===== src/rtl/jpeg_stream_pkg.sv =====
// ------------------------------------------------------------------
// jpeg_stream_pkg : shared register map, bus constants and FSM states
// Rev 1.0
// ------------------------------------------------------------------
`default_nettype none

package jpeg_stream_pkg;

  localparam logic [1:0] REG_DATA  = 2'b00;
  localparam logic [1:0] REG_DEPTH = 2'b10;
  localparam logic [1:0] REG_END   = 2'b11;

  localparam logic BUS_WRITE = 1'b0;
  localparam logic BUS_READ  = 1'b1;

  typedef enum logic [2:0] {
    IDLE  = 3'd0,
    WR    = 3'd1,
    POLL  = 3'd2,
    DRAIN = 3'd3,
    EOFRD = 3'd4,
    FLUSH = 3'd5
  } state_e;

  // Register select lives in address bits [9:8]; the rest comes from the base.
  function automatic logic [31:0] reg_addr(input logic [31:0] base, input logic [1:0] off);
    reg_addr = (base & ~32'h0000_0300) | {22'd0, off, 8'd0};
  endfunction

endpackage

`default_nettype wire


===== src/rtl/jpeg_out_hold.sv =====
// ------------------------------------------------------------------
// jpeg_out_hold : one presented word plus one held-back word, so the
// final word can still receive its last/eof tag. Rev 1.0
// ------------------------------------------------------------------
`default_nettype none

module jpeg_out_hold (
  input  logic        clk_i,
  input  logic        rst_ni,
  input  logic        load_i,
  input  logic [31:0] load_data_i,
  input  logic        tag_i,
  input  logic [4:0]  tag_bits_i,
  output logic        space_o,
  output logic        out_valid_o,
  input  logic        out_ready_i,
  output logic [31:0] out_data_o,
  output logic        out_last_o,
  output logic [4:0]  out_eof_bits_o
);

  logic        out_valid_q, out_valid_d;
  logic [31:0] out_data_q,  out_data_d;
  logic        out_last_q,  out_last_d;
  logic [4:0]  out_bits_q,  out_bits_d;
  logic        hold_valid_q, hold_valid_d;
  logic [31:0] hold_data_q,  hold_data_d;
  logic        w_fire;

  assign w_fire  = out_valid_q & out_ready_i;
  assign space_o = ~out_valid_q | w_fire;

  always_ff @(posedge clk_i or negedge rst_ni) begin
    if (!rst_ni) begin
      out_valid_q  <= 1'b0;
      out_data_q   <= '0;
      out_last_q   <= 1'b0;
      out_bits_q   <= '0;
      hold_valid_q <= 1'b0;
      hold_data_q  <= '0;
    end else begin
      out_valid_q  <= out_valid_d;
      out_data_q   <= out_data_d;
      out_last_q   <= out_last_d;
      out_bits_q   <= out_bits_d;
      hold_valid_q <= hold_valid_d;
      hold_data_q  <= hold_data_d;
    end
  end

  always_comb begin
    out_valid_d  = out_valid_q;
    out_data_d   = out_data_q;
    out_last_d   = out_last_q;
    out_bits_d   = out_bits_q;
    hold_valid_d = hold_valid_q;
    hold_data_d  = hold_data_q;
    if (w_fire) begin
      out_valid_d = 1'b0;
      out_last_d  = 1'b0;
      out_bits_d  = '0;
    end
    // A new word releases the previously held one onto the stream.
    if (load_i) begin
      if (hold_valid_q) begin
        out_valid_d = 1'b1;
        out_data_d  = hold_data_q;
        out_last_d  = 1'b0;
        out_bits_d  = '0;
      end
      hold_valid_d = 1'b1;
      hold_data_d  = load_data_i;
    end
    if (tag_i) begin
      out_valid_d  = 1'b1;
      out_data_d   = hold_valid_q ? hold_data_q : 32'd0;
      out_last_d   = 1'b1;
      out_bits_d   = tag_bits_i;
      hold_valid_d = 1'b0;
    end
  end

  assign out_valid_o    = out_valid_q;
  assign out_data_o     = out_data_q;
  assign out_last_o     = out_last_q;
  assign out_eof_bits_o = out_bits_q;

endmodule

`default_nettype wire


===== src/rtl/jpeg_stream_master.sv =====
// ------------------------------------------------------------------
// jpeg_stream_master : writes 8x8 pixel blocks to the JPEG encoder and
// drains the compressed FIFO into a valid/ready stream. Rev 1.0
// ------------------------------------------------------------------
`default_nettype none

module jpeg_stream_master
  import jpeg_stream_pkg::*;
#(
  parameter logic [31:0] BASE_ADDR   = 32'h0000_0000,
  parameter int          BLOCK_WORDS = 64,
  parameter int          DEPTH_W     = 6
) (
  input  logic        clk_i,
  input  logic        rst_ni,
  input  logic        pix_valid_i,
  output logic        pix_ready_o,
  input  logic [31:0] pix_data_i,
  input  logic        pix_last_blk_i,
  output logic        bus_req_o,
  output logic [31:0] bus_add_o,
  output logic        bus_wen_o,
  output logic [31:0] bus_wdata_o,
  input  logic        bus_gnt_i,
  input  logic        bus_r_valid_i,
  input  logic [31:0] bus_r_rdata_i,
  input  logic        end_irq_i,
  output logic        out_valid_o,
  input  logic        out_ready_i,
  output logic [31:0] out_data_o,
  output logic        out_last_o,
  output logic [4:0]  out_eof_bits_o,
  output logic        busy_o
);

  localparam int CNT_W = $clog2(BLOCK_WORDS + 1);

  state_e             state_q,    state_d;
  logic [CNT_W-1:0]   wcnt_q,     wcnt_d;
  logic [DEPTH_W-1:0] dcnt_q,     dcnt_d;
  logic               last_blk_q, last_blk_d;
  logic               rd_pend_q,  rd_pend_d;
  logic               end_seen_q, end_seen_d;

  logic               w_rd_done;
  logic               w_space;
  logic               w_hold_load;
  logic               w_hold_tag;
  logic [DEPTH_W-1:0] w_rd_depth;

  assign w_rd_done   = rd_pend_q & bus_r_valid_i;
  assign w_rd_depth  = bus_r_rdata_i[DEPTH_W-1:0];
  assign w_hold_load = w_rd_done & (state_q == DRAIN);
  assign w_hold_tag  = w_rd_done & (state_q == EOFRD);

  always_ff @(posedge clk_i or negedge rst_ni) begin
    if (!rst_ni) begin
      state_q    <= IDLE;
      wcnt_q     <= '0;
      dcnt_q     <= '0;
      last_blk_q <= 1'b0;
      rd_pend_q  <= 1'b0;
      end_seen_q <= 1'b0;
    end else begin
      state_q    <= state_d;
      wcnt_q     <= wcnt_d;
      dcnt_q     <= dcnt_d;
      last_blk_q <= last_blk_d;
      rd_pend_q  <= rd_pend_d;
      end_seen_q <= end_seen_d;
    end
  end

  always_comb begin
    state_d    = state_q;
    wcnt_d     = wcnt_q;
    dcnt_d     = dcnt_q;
    last_blk_d = last_blk_q;
    end_seen_d = end_seen_q;
    rd_pend_d  = rd_pend_q;
    if (bus_req_o && bus_gnt_i && (bus_wen_o == BUS_READ)) rd_pend_d = 1'b1;
    if (w_rd_done) rd_pend_d = 1'b0;
    case (state_q)
      IDLE: begin
        if (pix_valid_i) begin
          last_blk_d = pix_last_blk_i;
          wcnt_d     = CNT_W'(BLOCK_WORDS);
          state_d    = WR;
        end
      end
      WR: begin
        if (pix_ready_o) begin
          wcnt_d = wcnt_q - CNT_W'(1);
          if (wcnt_q == CNT_W'(1)) state_d = POLL;
        end
      end
      POLL: begin
        if (w_rd_done) begin
          if (w_rd_depth != '0) begin
            dcnt_d  = w_rd_depth;
            state_d = DRAIN;
          end else if (!last_blk_q) begin
            state_d = IDLE;
          end else if (end_seen_q) begin
            state_d = EOFRD;
          end
        end
      end
      DRAIN: begin
        if (w_rd_done) begin
          dcnt_d = dcnt_q - DEPTH_W'(1);
          if (dcnt_q == DEPTH_W'(1)) state_d = POLL;
        end
      end
      EOFRD: begin
        if (w_rd_done) state_d = FLUSH;
      end
      FLUSH: begin
        if (out_valid_o && out_ready_i) begin
          state_d    = IDLE;
          end_seen_d = 1'b0;
        end
      end
      default: state_d = IDLE;
    endcase
    // A pulse coinciding with the FLUSH clear must not be lost.
    if (end_irq_i) end_seen_d = 1'b1;
  end

  always_comb begin
    bus_req_o   = 1'b0;
    bus_add_o   = '0;
    bus_wen_o   = BUS_WRITE;
    bus_wdata_o = '0;
    case (state_q)
      WR: begin
        bus_req_o = pix_valid_i;
        if (pix_valid_i) begin
          bus_add_o   = reg_addr(BASE_ADDR, {1'b0, last_blk_q});
          bus_wdata_o = pix_data_i;
        end
      end
      POLL: begin
        if (!rd_pend_q) begin
          bus_req_o = 1'b1;
          bus_add_o = reg_addr(BASE_ADDR, REG_DEPTH);
          bus_wen_o = BUS_READ;
        end
      end
      DRAIN: begin
        if (!rd_pend_q && w_space) begin
          bus_req_o = 1'b1;
          bus_add_o = reg_addr(BASE_ADDR, REG_DATA);
          bus_wen_o = BUS_READ;
        end
      end
      EOFRD: begin
        if (!rd_pend_q && w_space) begin
          bus_req_o = 1'b1;
          bus_add_o = reg_addr(BASE_ADDR, REG_END);
          bus_wen_o = BUS_READ;
        end
      end
      default: ;
    endcase
    pix_ready_o = (state_q == WR) & bus_req_o & bus_gnt_i;
    busy_o      = (state_q != IDLE);
  end

  jpeg_out_hold u_hold (
    .clk_i          (clk_i),
    .rst_ni         (rst_ni),
    .load_i         (w_hold_load),
    .load_data_i    (bus_r_rdata_i),
    .tag_i          (w_hold_tag),
    .tag_bits_i     (bus_r_rdata_i[4:0]),
    .space_o        (w_space),
    .out_valid_o    (out_valid_o),
    .out_ready_i    (out_ready_i),
    .out_data_o     (out_data_o),
    .out_last_o     (out_last_o),
    .out_eof_bits_o (out_eof_bits_o)
  );

endmodule

`default_nettype wire


===== config.mk =====
export PLATFORM = asap7
export DESIGN_NAME = jpeg_stream_master
export DESIGN_NICKNAME = d
export VERILOG_FILES = /design/src/rtl/jpeg_stream_pkg.sv /design/src/rtl/jpeg_out_hold.sv /design/src/rtl/jpeg_stream_master.sv
export SDC_FILE = /design/constraint.sdc
export NUM_CORES = 1
export LEC_CHECK = 0
export BUFFER_PORTS_ARGS = -buffer_cell BUFx4_ASAP7_75t_R
export CAP_MARGIN = 20
export CORE_MARGIN = 1
export CORE_UTILIZATION = 40
export CORNER = BC
export CTS_CLUSTER_SIZE = 25
export DETAILED_ROUTE_END_ITERATION = 10
export HOLD_SLACK_MARGIN = 10.0
export PLACE_DENSITY_LB_ADDON = 0.3
export SYNTH_ARGS = -nofsm -noshare
export SYNTH_HDL_FRONTEND = slang
export SYNTH_HIERARCHICAL = 1
export SYNTH_MINIMUM_KEEP_SIZE = 0
export SYNTH_SLANG_ARGS = --single-unit
export TNS_END_PERCENT = 20

===== constraint.sdc =====
# times in ps, capacitances in fF
create_clock -name clk_i -period 300 [get_ports clk_i]
set_clock_uncertainty 10 [all_clocks]
set_input_delay 60 -clock clk_i [delete_from_list [all_inputs] [get_ports clk_i]]
set_output_delay 60 -clock clk_i [all_outputs]
set_load 5 [all_outputs]

After elaboration in Yosys (flattened, before gate mapping)
Cells that the tools add are included.
W data, S select, Z words.
{ "totals": {"register_bits": 91, "output_inout_bits": 107, "in_bits": 72, "word_cells": 113} }
{ "op_classes": {"n_eq_ne": 17, "reduce_logical": 22, "bitwise_logic": 8, "muxes": 52, "n_addsub": 2} }
{ "op_table": {"columns": ["op", "n"], "rows": [
  ["$mux W32", 6],
  ["$mux W3", 11],
  ["$pmux W10 S3", 1],
  ["$mux W10", 2],
  ["$mux W5", 4],
  ["$mux W6", 3],
  ["$pmux W3 S6", 1],
  ["$mux W1", 17],
  ["$ne A2 B2 Y1 const B", 8],
  ["$mux W7", 2],
  ["$pmux W7 S2", 1],
  ["$reduce_bool A2 Y1", 7],
  ["$pmux W6 S2", 1],
  ["$mux W9", 1],
  ["$reduce_and A9 Y1", 1],
  ["$eq A7 B1 Y1 const B", 1],
  ["$sub A7 B1 Y7 const B", 1],
  ["$and A1 B1 Y1", 6],
  ["$eq A3 B2 Y1 const B", 2],
  ["$eq A3 B3 Y1 const B", 2],
  ["$eq A6 B1 Y1 const B", 1],
  ["$reduce_and A2 Y1", 3],
  ["$reduce_bool A6 Y1", 1],
  ["$sub A6 B1 Y6 const B", 1],
  ["14 further kinds", 17]
]} }

Depth between registers and ports, before layout
Gate-level depths: netlist (run 1).
{ "depth": {"depth_word": 9, "depth_mapped": 9, "depth_no_buf": 6} }

Hierarchy
The synthesis (run 1) kept the hierarchy.
{ "by_module_without_submodules": {"columns": ["module", "seq_area_each_um2", "cells_each", "n_inst", "area_each_um2"], "rows": [
  ["jpeg_out_hold", 27.294, 308, 1, 46.262],
  ["jpeg_stream_master", 7.203, 214, 1, 24.436]
]} }

Least setup slack after synthesis (run 1)
Ideal clock, no wire load.
{ "synth_timing": {"path_kind": "register to output", "from": "register state_q[0]", "to": "output bus_req_o", "arrival_time_ps": 156.8, "required_ps": 230.0, "slack_ps": 73.2, "stages_incl_launch_ff": 6, "n_path_buf": 1, "path_cell_list": "DFFASRHQNx1 > BUFx3 > AND3x2 > AND2x2 > OA21x2 > OR2x2"} }
{ "synth_between": {"elab_chain_len": 3} }
{ "synth_lines": {"columns": ["item", "line", "text"], "rows": [
  ["start, declared", "jpeg_stream_master.sv:38", "state_e state_q, state_d;"],
  ["start signal, assigned", "jpeg_stream_master.sv:65", "state_q <= state_d;"],
  ["$eq A3 B2 Y1 or $eq A3 B3 Y1 (tied branches)", "jpeg_stream_master.sv:135", "case (state_q)"],
  ["$reduce_or A2 Y1 (no source line)", null, null],
  ["$pmux W1 S3 (*)", "jpeg_stream_master.sv:135", null],
  ["end, declared", "jpeg_stream_master.sv:20", "output logic bus_req_o,"]
]} }
Mark *: on every way between the ends. The rest lies on a longest branch, timed or not.

Final worst setup path (run 1)
{ "layout_timing": {"from": "register state_q[2]", "to": "output bus_req_o"} }
The elaborated chain is that of the path after synthesis.

==> impl_summary.log, run 1 <==
[metrics] most frequent cells in the layout: BUFx4_ASAP7_75t_R (157), DFFASRHQNx1_ASAP7_75t_R (91), TIEHIx1_ASAP7_75t_R (91)
[metrics] area fraction of the dominant cell type after synthesis: 48.8%
[metrics] Critical path buffers and inverters: 2
[metrics] total I/O pin count: 179
[metrics] cell area after synthesis: 70.7 sq um
[metrics] quantity of I/O buffers inserted on ports: 148
[metrics] routed wire length on M3: 749 um
[metrics] adder and majority gate portion of the synthesized area: 0%
[metrics] VDD IR-drop max: 5.10 mV
[metrics] type of the worst min-delay path: input port to register
[metrics] number of levels in the clock H-tree: 3
[metrics] static leakage: 49.0 nW
[metrics] highest cell delay on the worst timing path: 52 ps
[metrics] Data arrival, critical path: 222 ps
[metrics] Die X: 15.3 um
[metrics] total negative setup slack: 0 ps
[metrics] Crit path required time: 230 ps
[metrics] synthesized-area fraction occupied by ao, oa, aoi and oai cells: 22.4%
[metrics] buffer type at the clock tree root: BUFx4_ASAP7_75t_R
[metrics] Cell Count Post-Placement: 829
[metrics] power per cell area: 25100 nW/um^2
[metrics] Syn-to-layout area delta: 29.4%
[metrics] share of final-layout standard cells stronger than drive strength 1: 44.0%
[metrics] Hold Buf Count CTS: 0
[metrics] result of the run: complete, no violations
[metrics] clock sink count: 91
[metrics] synthesized instance count: 522
[metrics] remaining routing DRC violations: 0
[metrics] first-pass GRT wire length: 2520 um
[metrics] main combinational cell family by area after synthesis: compound AO/OA/AOI/OAI gates
[metrics] Final GP Congestion: 0.566
[metrics] insertion delay of the later-clocked pin in the worst-skew pair: 49 ps
[metrics] Worst-Margin Slew: 222 ps
[metrics] kind of cell adding the most delay to the critical path: simple AND/OR/NAND/NOR gates
[metrics] largest area contributor in the netlist: DFFASRHQNx1_ASAP7_75t_R
[metrics] routed length on M4: 171 um
[metrics] final setup violation count: 0
[metrics] detailed-routing wirelength on M2: 564 um
[metrics] post-detailed-placement cell area: 89.4 sq um
[metrics] via density per instance: 6.28
[metrics] count of yosys warnings during synthesis: 33
[metrics] Final Routed Wirelength: 1580 um
[metrics] die area: 234 sq um
[metrics] Cell Chain, Critical Path: INVx1 -> AND3x2 -> AND2x2 -> OA21x2 -> OR2x2 -> BUFx4
[metrics] number of buffers added by the clock tree synthesis step: 9
[metrics] timing-limited maximum frequency: 3430 MHz
[metrics] Routed wire per std cell: 1.86 um
[metrics] Max Cap Violations: 0
[metrics] most common library cell in the layout ignoring fill and taps: BUFx4_ASAP7_75t_R
[metrics] flop and latch count out of synthesis: 91
[metrics] vias: 5330
[metrics] number of endpoints with negative hold slack in the final report: 0
[metrics] aggregate global routing overflow: 0
[metrics] clock-pin slew on the worst setup and hold paths: 20 ps
[metrics] finished layout cell area: 91.5 sq um
[metrics] net count reported at finish: 820
[metrics] starting density of the core: 41.2%
[metrics] worst-case headroom to the max-slew limit: 30.8%
[metrics] Slew Viols, Final: 0
[metrics] GRT Resource Usage Total: 8.39%
[metrics] Antenna Diode Count: 0
[metrics] core area: 171 sq um
[metrics] simple-gate share of the synthesized area: 15.4%
[metrics] xor and xnor fraction of the mapped netlist area: 0.454%
[metrics] vias in the first global route: 5235
[metrics] Area contributors post-synth: DFFASRHQNx1_ASAP7_75t_R (49%), AND2x2_ASAP7_75t_R (8.4%), AO21x1_ASAP7_75t_R (6.4%)
[metrics] post-route minimum period: 292 ps
[metrics] setup repair after global routing missed its margin: false
[metrics] final period utilization: 97.2%
[metrics] initial DRC count: 98
[metrics] clock tree from TritonCTS: built
[metrics] die span in y: 15.3 um
[metrics] kind of start point of the critical path: register
[metrics] number of iterations in the first detailed-routing pass: 4
[metrics] maximum number of pins on one net before global-route repair: 92
[metrics] DPL Wire Length: 1130 um
[metrics] standard-cell row count: 48
[metrics] Netlist cell types: 36
[metrics] post-detailed-route count of antenna-violating nets: 0
[metrics] sequential cell area fraction in the yosys report: 48.8%
[metrics] post-route non-filler standard cell count: 849
[metrics] critical path fanouts, max: 5
[metrics] nature of the critical path endpoint: primary output
[metrics] path type of the worst setup path: register to primary output
[metrics] synthesized area divided by synthesized cell count: 0.135 sq um
[metrics] slowest stage cell on the critical path: DFFASRHQNx1_ASAP7_75t_R
[metrics] number of buffers on the longest clock path: 2
[area by class of cell]
cell class	count	area, sq um
fill	930	80.0
sequential	91	34.5
multi-input combinational	274	27.0
timing repair buffer	159	16.2
tie	121	5.29
inverter	92	4.08
tap	96	2.80
clock buffer	11	1.17
clock inverter	5	0.437
[flip-flops by register name, indices dropped and copies added (netlist names)]
| signal | flops |
|---|---|
| end_seen_q | 1 |
| u_hold/out_eof_bits_o | 5 |
| u_hold/hold_valid_q | 1 |
| u_hold/out_data_o | 32 |
| u_hold/hold_data_q | 32 |
| u_hold/out_last_o | 1 |
| wcnt_q | 7 |
| last_blk_q | 1 |
| rd_pend_q | 1 |
| u_hold/out_valid_o | 1 |
| state_q | 3 |
| dcnt_q | 6 |
[cells in the mapped netlist (all sizes together)]
cell type  number
NAND2          12
AO221           1
OR3             5
BUF            62
XOR2            2
INV            92
OR4             2
AND4            8
AND3           11
AND5            2
OR5             1
AO22            1
AOI22           1
NOR2            5
AND2           69
TIELO           1
AOI21           5
DFFASRHQN      91
OA211          34
OAI21           6
AO32            8
TIEHI           2
OAI22           4
OA21           15
AO21           77
OR2             5
[layer usage]
layer / vias to the layer above / track usage, % / part of all wire, %
M1: 1998 / - / -
M2: 2837 / 18.1 / 36
M3: 383 / 16.3 / 47
M4: 112 / 3.35 / 11
M5: 0 / 3.63 / 5.9
M6: 0 / 0 / 0
M7: - / 0 / 0
[report_power, final]
part | internal (W) | leakage (nW) | total [W] | switching (W)
sequential | 0.000714 | 9.96 | 0.000823 | 0.000109
combinational | 0.000566 | 37.8 | 0.00121 | 0.000639
clock | 0.000102 | 1.21 | 0.000269 | 0.000166
total | 0.00138 | 49.0 | 0.00230 | 0.000915
[through the flow]
stage	hold WS [ps]	total power [W]	setup slack (ps)	util, %
6_report	15.7	0.00230	8.34	53.3
5_1_grt	11.5	0.00237	0.760	53.3
4_1_cts	13.6	0.00230	-4.18	53.3
3_5_place_dp	32.6	0.00202	38.9	52.2
3_3_place_gp	32.8	0.00201	42.5	52.2
2_1_floorplan	30.6	0.00175	73.2	-
[cells by family after synthesis]
logic type,after synthesis
compound gates,152
other cells,3
buf+inv,154
xor+xnor,2
flops,91
simple gates,120
[path summary, 6_finish.rpt]
path                                  from               endpoint  slack (ps)  depth (start not counted)
worst max-delay path            state_q[2]              bus_req_o           8                          6
worst min-delay path             end_irq_i             end_seen_q          16                          2
worst max register to register  state_q[1]  u_hold/out_data_o[12]          46                          7
worst min register to register   dcnt_q[3]              dcnt_q[3]          34                          1
max in group asynchronous           rst_ni              wcnt_q[4]         193                          1
min in group asynchronous           rst_ni  u_hold/out_data_o[26]          20                          1
[timing repair]
action / in CTS / in global routing
cloned: 0 / 0
endpoints found under the setup margin: 33 / 33
hold endpoints to repair: 0 / 0
setup buffers: 3 / 1
resized for setup: 0 / 3
pin swaps: 0 / 0
No activity file was read; power rests on OpenSTA's default activity.
==> inputs of run 2 (changes only) <==
==> constraint.sdc (replaced) <==
# times in ps, capacitances in fF
create_clock -name clk_i -period 300 [get_ports clk_i]
set_clock_uncertainty 10 [all_clocks]
set_input_delay 30 -clock clk_i [delete_from_list [all_inputs] [get_ports clk_i]]
set_output_delay 30 -clock clk_i [all_outputs]
set_load 5 [all_outputs]
==> impl_summary.log, run 2 (synthesis results as in run 1) <==
[metrics] Cell Count Post-Placement: 828 (was 829)
[metrics] most frequent cells in the layout: BUFx4_ASAP7_75t_R (157), DFFASRHQNx1_ASAP7_75t_R (91), TIEHIx1_ASAP7_75t_R (91) (unchanged)
[metrics] net count reported at finish: 898 (was 820)
[metrics] type of the worst min-delay path: input port to register (unchanged)
[metrics] Final Routed Wirelength: 1570 um (was 1580 um)
[metrics] reg2reg start: state_q[1] (unchanged)
[metrics] kind of cell adding the most delay to the critical path: flip-flops (was simple AND/OR/NAND/NOR gates)
[metrics] result of the run: complete, no violations (unchanged)
[metrics] static leakage: 52.8 nW (was 49.0 nW)
[metrics] hold path start: bus_r_rdata_i[5] (was end_irq_i)
[metrics] clock sink count: 91 (unchanged)
[metrics] number of iterations in the first detailed-routing pass: 4 (unchanged)
[metrics] Worst-Margin Slew: 190 ps (was 222 ps)
[metrics] total I/O pin count: 179 (unchanged)
[metrics] slowest stage cell on the critical path: DFFASRHQNx1_ASAP7_75t_R (unchanged)
[metrics] vias: 5633 (was 5330)
[metrics] initial DRC count: 131 (was 98)
[metrics] standard-cell row count: 48 (unchanged)
[metrics] highest cell delay on the worst timing path: 70 ps (was 52 ps)
[metrics] vias in the first global route: 5385 (was 5235)
[metrics] Routed wire per std cell: 1.69 um (was 1.86 um)
[metrics] power per cell area: 24300 nW/um^2 (was 25100 nW/um^2)
[metrics] quantity of I/O buffers inserted on ports: 148 (unchanged)
[metrics] DPL Wire Length: 1120 um (was 1130 um)
[metrics] first-pass GRT wire length: 2540 um (was 2520 um)
[metrics] hold slack final: 12.6 ps (was 15.7 ps)
[metrics] Syn-to-layout area delta: 37.9% (was 29.4%)
[metrics] clock-pin slew on the worst setup and hold paths: 20 ps (about the same)
[metrics] Critical path buffers and inverters: 2 (unchanged)
[metrics] share of final-layout standard cells stronger than drive strength 1: 49.3% (was 44.0%)
[metrics] timing-limited maximum frequency: 3470 MHz (was 3430 MHz)
[metrics] post-route minimum period: 288 ps (was 292 ps)
[metrics] VDD IR-drop max: 4.59 mV (was 5.10 mV)
[metrics] Slew Viols, Final: 0 (unchanged)
[metrics] Cell Chain, Critical Path: INVx1 -> AND3x2 -> AND2x2 -> OA21x2 -> OR2x2 -> BUFx4 (unchanged)
[metrics] insertion delay of the later-clocked pin in the worst-skew pair: 49 ps (about the same)
[metrics] Die X: 15.3 um (unchanged)
[metrics] post-route non-filler standard cell count: 927 (was 849)
[metrics] most common library cell in the layout ignoring fill and taps: BUFx4_ASAP7_75t_R (unchanged)
[metrics] number of buffers added by the clock tree synthesis step: 9 (unchanged)
[metrics] worst setup path startpoint: state_q[2] (unchanged)
[metrics] Crit path required time: 260 ps (was 230 ps)
[metrics] Final GP Congestion: 0.540 (was 0.566)
[metrics] Data arrival, critical path: 248 ps (was 222 ps)
[metrics] post-CTS repair timing setup buffer count: 0 (was 3)
[metrics] buffer type at the clock tree root: BUFx4_ASAP7_75t_R (unchanged)
[metrics] worst-case headroom to the max-slew limit: 40.7% (was 30.8%)
[metrics] total negative setup slack: 0 ps (unchanged)
[metrics] setup repair after global routing missed its margin: false (unchanged)
[metrics] Antenna Diode Count: 0 (unchanged)
[metrics] number of levels in the clock H-tree: 3 (unchanged)
[metrics] number of endpoints with negative hold slack in the final report: 0 (unchanged)
[metrics] path type of the worst setup path: register to primary output (unchanged)
[metrics] Max Cap Violations: 0 (unchanged)
[metrics] clock tree from TritonCTS: built (unchanged)
[metrics] aggregate global routing overflow: 0 (unchanged)
[metrics] nature of the critical path endpoint: primary output (unchanged)
[metrics] post-detailed-route count of antenna-violating nets: 0 (unchanged)
[metrics] slack of the worst reg-to-reg path: 18 ps (was 46 ps)
[metrics] starting density of the core: 41.2% (unchanged)
[metrics] die span in y: 15.3 um (unchanged)
[metrics] final setup violation count: 0 (unchanged)
[metrics] via density per instance: 6.08 (was 6.28)
[metrics] critical path fanouts, max: 12 (was 5)
[metrics] maximum number of pins on one net before global-route repair: 92 (unchanged)
[metrics] core area: 171 sq um (unchanged)
[metrics] kind of start point of the critical path: register (unchanged)
[metrics] GRT Resource Usage Total: 8.40% (was 8.39%)
[metrics] final period utilization: 96.0% (was 97.2%)
[metrics] remaining routing DRC violations: 0 (unchanged)
[metrics] die area: 234 sq um (unchanged)
[metrics] number of buffers on the longest clock path: 2 (unchanged)
==> run 2: cell count changes in the layout (fill, tap and decap cells not counted) <==
cell | before | now
BUFx2_ASAP7_75t_R | 1 | 83
BUFx3_ASAP7_75t_R | 9 | 5
BUFx12_ASAP7_75t_R | 0 | 3
AND4x1_ASAP7_75t_R | 7 | 6
AND4x2_ASAP7_75t_R | 1 | 2
BUFx6f_ASAP7_75t_R | 2 | 1
INVx3_ASAP7_75t_R | 3 | 2
INVx4_ASAP7_75t_R | 1 | 0
==> run 2: power by group <==
| group | switching, W | total (W) | leakage [nW] | internal [W] |
|---|---|---|---|---|
| clock network | 0.000160 | 0.000321 | 1.73 | 0.000161 |
| registers | 0.000119 | 0.000834 | 9.96 | 0.000714 |
| logic | 0.000635 | 0.00121 | 41.1 | 0.000579 |
| total | 0.000915 | 0.00237 | 52.8 | 0.00145 |
==> run 2: tightest hold or removal path: stages <==
cell	delay [ps]
BUFx2_ASAP7_75t_R	11
BUFx4_ASAP7_75t_R	18
INVx1_ASAP7_75t_R	6
AO21x1_ASAP7_75t_R	13
AOI22x1_ASAP7_75t_R	6
==> run 2: what timing repair did <==
action,in CTS,in global routing
hold buffers,80,3
endpoints found under the setup margin,0,23
gates resized for setup,0,1
endpoints found under the hold margin,95,6
==> run 2: cell type report <==
class                           count  area [sq um]
Clock buffer                       13          1.79
Clock inverter                      3         0.277
Fill cell                         909          74.0
Inverter                           92          4.08
Multi-Input combinational cell    274          27.0
Sequential cell                    91          34.5
Tap cell                           96          2.80
Tie cell                          121          5.29
Timing Repair Buffer              237          21.7
==> run 2: per-stage QoR <==
| step | utilization, % | instance area, sq um | power (W) | setup WS [ps] |
|---|---|---|---|---|
| after floorplan | - | 75.9 | 0.00175 | 82.7 |
| after global placement | 52.1 | 89.4 | 0.00201 | 48.4 |
| after detailed placement | 52.1 | 89.4 | 0.00202 | 47.1 |
| after CTS | 56.7 | 97.3 | 0.00237 | 0.437 |
| after global routing | 56.9 | 97.5 | 0.00244 | 4.62 |
| final | 56.9 | 97.5 | 0.00237 | 12.1 |
==> run 2: routing by layer <==
metal | wire, um | global-route usage [%] | part of all wire (%)
M6 | 0 | 0 | 0
M5 | 91 | 3.58 | 5.8
M2 | 549 | 17.7 | 35
M4 | 162 | 3.49 | 10
M7 | 0 | 0 | 0
M3 | 768 | 16.6 | 49
==> run 2: path summary, 6_finish.rpt <==
kind	to	cells past startpoint
max	bus_req_o	6
min	dcnt_q[5]	5
max reg2reg	u_hold/out_data_o[12]	6
min reg2reg	dcnt_q[3]	1
max in group asynchronous	wcnt_q[0]	3
min in group asynchronous	u_hold/hold_data_q[27]	3
==> inputs of run 3 (changes only) <==
- HOLD_SLACK_MARGIN: 10.0 -> default
- MAX_ROUTING_LAYER: default -> M5
==> impl_summary.log, run 3 (synthesis results as in run 1) <==
[metrics] worst setup path startpoint: state_q[2] (unchanged)
[metrics] Max Cap Violations: 0 (unchanged)
[metrics] final setup violation count: 0 (unchanged)
[metrics] vias: 5455 (was 5633)
[metrics] initial DRC count: 133 (was 131)
[metrics] number of iterations in the first detailed-routing pass: 3 (was 4)
[metrics] share of final-layout standard cells stronger than drive strength 1: 46.9% (was 49.3%)
[metrics] Cell Chain, Critical Path: INVx1 -> AND3x2 -> AND2x2 -> OA21x2 -> OR2x2 -> BUFx4 (unchanged)
[metrics] nature of the critical path endpoint: primary output (unchanged)
[metrics] reg2reg path depth: 6 (unchanged)
[metrics] maximum number of pins on one net before global-route repair: 92 (unchanged)
[metrics] number of levels in the clock H-tree: 3 (unchanged)
[metrics] Antenna Diode Count: 0 (unchanged)
[metrics] slack of the worst reg-to-reg path: 21 ps (was 18 ps)
[metrics] first-pass GRT wire length: 2530 um (was 2540 um)
[metrics] final period utilization: 96.1% (was 96.0%)
[metrics] die area: 234 sq um (unchanged)
[metrics] clock sink count: 91 (unchanged)
[metrics] number of endpoints with negative hold slack in the final report: 2 (was 0)
[metrics] most common library cell in the layout ignoring fill and taps: BUFx4_ASAP7_75t_R (unchanged)
[metrics] Final Routed Wirelength: 1550 um (was 1570 um)
[metrics] total I/O pin count: 179 (unchanged)
[metrics] quantity of I/O buffers inserted on ports: 148 (unchanged)
[metrics] setup repair after global routing missed its margin: false (unchanged)
[metrics] hold slack final: -2.52 ps (was 12.6 ps)
[metrics] post-CTS repair timing setup buffer count: 0 (unchanged)
[metrics] total negative setup slack: 0 ps (unchanged)
[metrics] Final GP Congestion: 0.593 (was 0.540)
[metrics] vias in the first global route: 5250 (was 5385)
[metrics] core area: 171 sq um (unchanged)
[metrics] worst-case headroom to the max-slew limit: 20.6% (was 40.7%)
[metrics] Worst-Margin Slew: 254 ps (was 190 ps)
[metrics] timing-limited maximum frequency: 3470 MHz (about the same)
[metrics] reg2reg start: state_q[1] (unchanged)
[metrics] Syn-to-layout area delta: 33.7% (was 37.9%)
[metrics] critical path fanouts, max: 12 (unchanged)
[metrics] via density per instance: 6.14 (was 6.08)
[metrics] type of the worst min-delay path: input port to async pin (was input port to register)
[metrics] Crit path required time: 260 ps (about the same)
[metrics] number of buffers on the longest clock path: 2 (unchanged)
[metrics] kind of start point of the critical path: register (unchanged)
[metrics] DPL Wire Length: 1120 um (about the same)
[metrics] area used by multi-input combinational logic: 27.0 sq um (unchanged)
[metrics] Data arrival, critical path: 248 ps (about the same)
[metrics] Routed wire per std cell: 1.74 um (was 1.69 um)
[metrics] post-route minimum period: 288 ps (about the same)
[metrics] slowest stage cell on the critical path: DFFASRHQNx1_ASAP7_75t_R (unchanged)
[metrics] die span in y: 15.3 um (unchanged)
[metrics] aggregate global routing overflow: 0 (unchanged)
[metrics] VDD IR-drop max: 5.16 mV (was 4.59 mV)
[metrics] fill cell count: 933 (was 909)
[metrics] clock tree from TritonCTS: built (unchanged)
[metrics] net count reported at finish: 860 (was 898)
[metrics] Die X: 15.3 um (unchanged)
[metrics] Slew Viols, Final: 0 (unchanged)
[metrics] GRT Resource Usage Total: 10.9% (was 8.40%)
[metrics] Final Util: 55.1% (was 56.9%)
[metrics] failing checks: hold timing
[metrics] result of the run: finished, violations left (was complete, no violations)
[metrics] standard-cell row count: 48 (unchanged)
[metrics] insertion delay of the later-clocked pin in the worst-skew pair: 49 ps (about the same)
[metrics] clock-pin slew on the worst setup and hold paths: 21 ps (was 20 ps)
[metrics] power per cell area: 24600 nW/um^2 (was 24300 nW/um^2)
[metrics] post-detailed-route count of antenna-violating nets: 0 (unchanged)
[metrics] buffer type at the clock tree root: BUFx4_ASAP7_75t_R (unchanged)
[metrics] most frequent cells in the layout: BUFx4_ASAP7_75t_R (157), DFFASRHQNx1_ASAP7_75t_R (91), TIEHIx1_ASAP7_75t_R (91) (unchanged)
[metrics] highest cell delay on the worst timing path: 70 ps (about the same)
[metrics] endpoint of the most critical setup path: bus_req_o (unchanged)
[metrics] R2R Path End: u_hold/out_data_o[12] (unchanged)
[metrics] number of buffers added by the clock tree synthesis step: 9 (unchanged)
[metrics] starting density of the core: 41.2% (unchanged)
[metrics] remaining routing DRC violations: 0 (unchanged)
[metrics] path type of the worst setup path: register to primary output (unchanged)
[metrics] area taken by flip-flops and latches: 34.5 sq um (unchanged)
[metrics] static leakage: 50.8 nW (was 52.8 nW)
==> run 3: cell count changes in the layout (fill, tap and decap cells not counted) <==
| cell | previous run | this run |
|---|---|---|
| BUFx12_ASAP7_75t_R | 3 | 1 |
| BUFx8_ASAP7_75t_R | 1 | 2 |
| INVx4_ASAP7_75t_R | 0 | 1 |
| BUFx2_ASAP7_75t_R | 83 | 45 |
==> run 3: power breakdown <==
| part | switching (W) | internal, W | leakage (nW) |
|---|---|---|---|
| combinational | 0.000630 | 0.000563 | 39.4 |
| sequential | 0.000118 | 0.000714 | 9.96 |
| clock | 0.000164 | 0.000133 | 1.49 |
==> run 3: critical path, delay by kind of cell, from the launching register on <==
| family | cells | cell delay [ps] |
|---|---|---|
| AO/OA/AOI/OAI | 1 | 18 |
| buffers and inverters | 2 | 47 |
| flip-flops | 1 | 70 |
| AND/OR/NAND/NOR | 3 | 63 |
==> run 3: worst min path at each step <==
stage	startpoint	end	slack (ps)	depth (start not counted)
2_1_floorplan	rst_ni	dcnt_q[0]	3	0
5_1_grt	bus_r_rdata_i[4]	u_hold/out_eof_bits_o[4]	0.4	3
6_report	rst_ni	u_hold/hold_data_q[26]	-3	2
3_3_place_gp	dcnt_q[3]	dcnt_q[3]	32	1
3_5_place_dp	dcnt_q[3]	dcnt_q[3]	33	1
4_1_cts	bus_r_rdata_i[3]	u_hold/out_eof_bits_o[3]	0.3	3
==> run 3: area by class of cell <==
type | count | share of cell area [%]
multi-input combinational | 274 | 28.6
clock inverter | 4 | 0.386
inverter | 92 | 4.32
timing repair buffer | 199 | 20.1
clock buffer | 12 | 1.59
tap | 96 | 2.96
tie | 121 | 5.60
sequential | 91 | 36.5
==> run 3: repair_timing <==
action	CTS	global route
hold buffers	40	5
hold endpoints to repair	42	13
endpoints found under the setup margin	0	23
gates resized for setup	0	1
==> run 3: layer usage <==
metal	vias up	routed length, um	global-route usage, %
M7	-	0	-
M6	0	0	-
M5	0	96	3.75
M4	109	157	3.20
M3	376	734	16.2
M2	2892	558	18.2
M1	2078	-	-
==> run 3: per-stage QoR <==
stage	setup slack (ps)	cells	power, W	area, sq um	hold WS [ps]
floorplan	82.7	640	0.00175	75.9	3.10
finish	11.6	889	0.00232	94.5	-2.52
CTS	0.560	884	0.00233	94.1	0.285
global route	3.54	889	0.00240	94.5	0.386
detailed placement	47.0	828	0.00202	89.4	33.5
global placement	48.3	828	0.00201	89.4	32.3
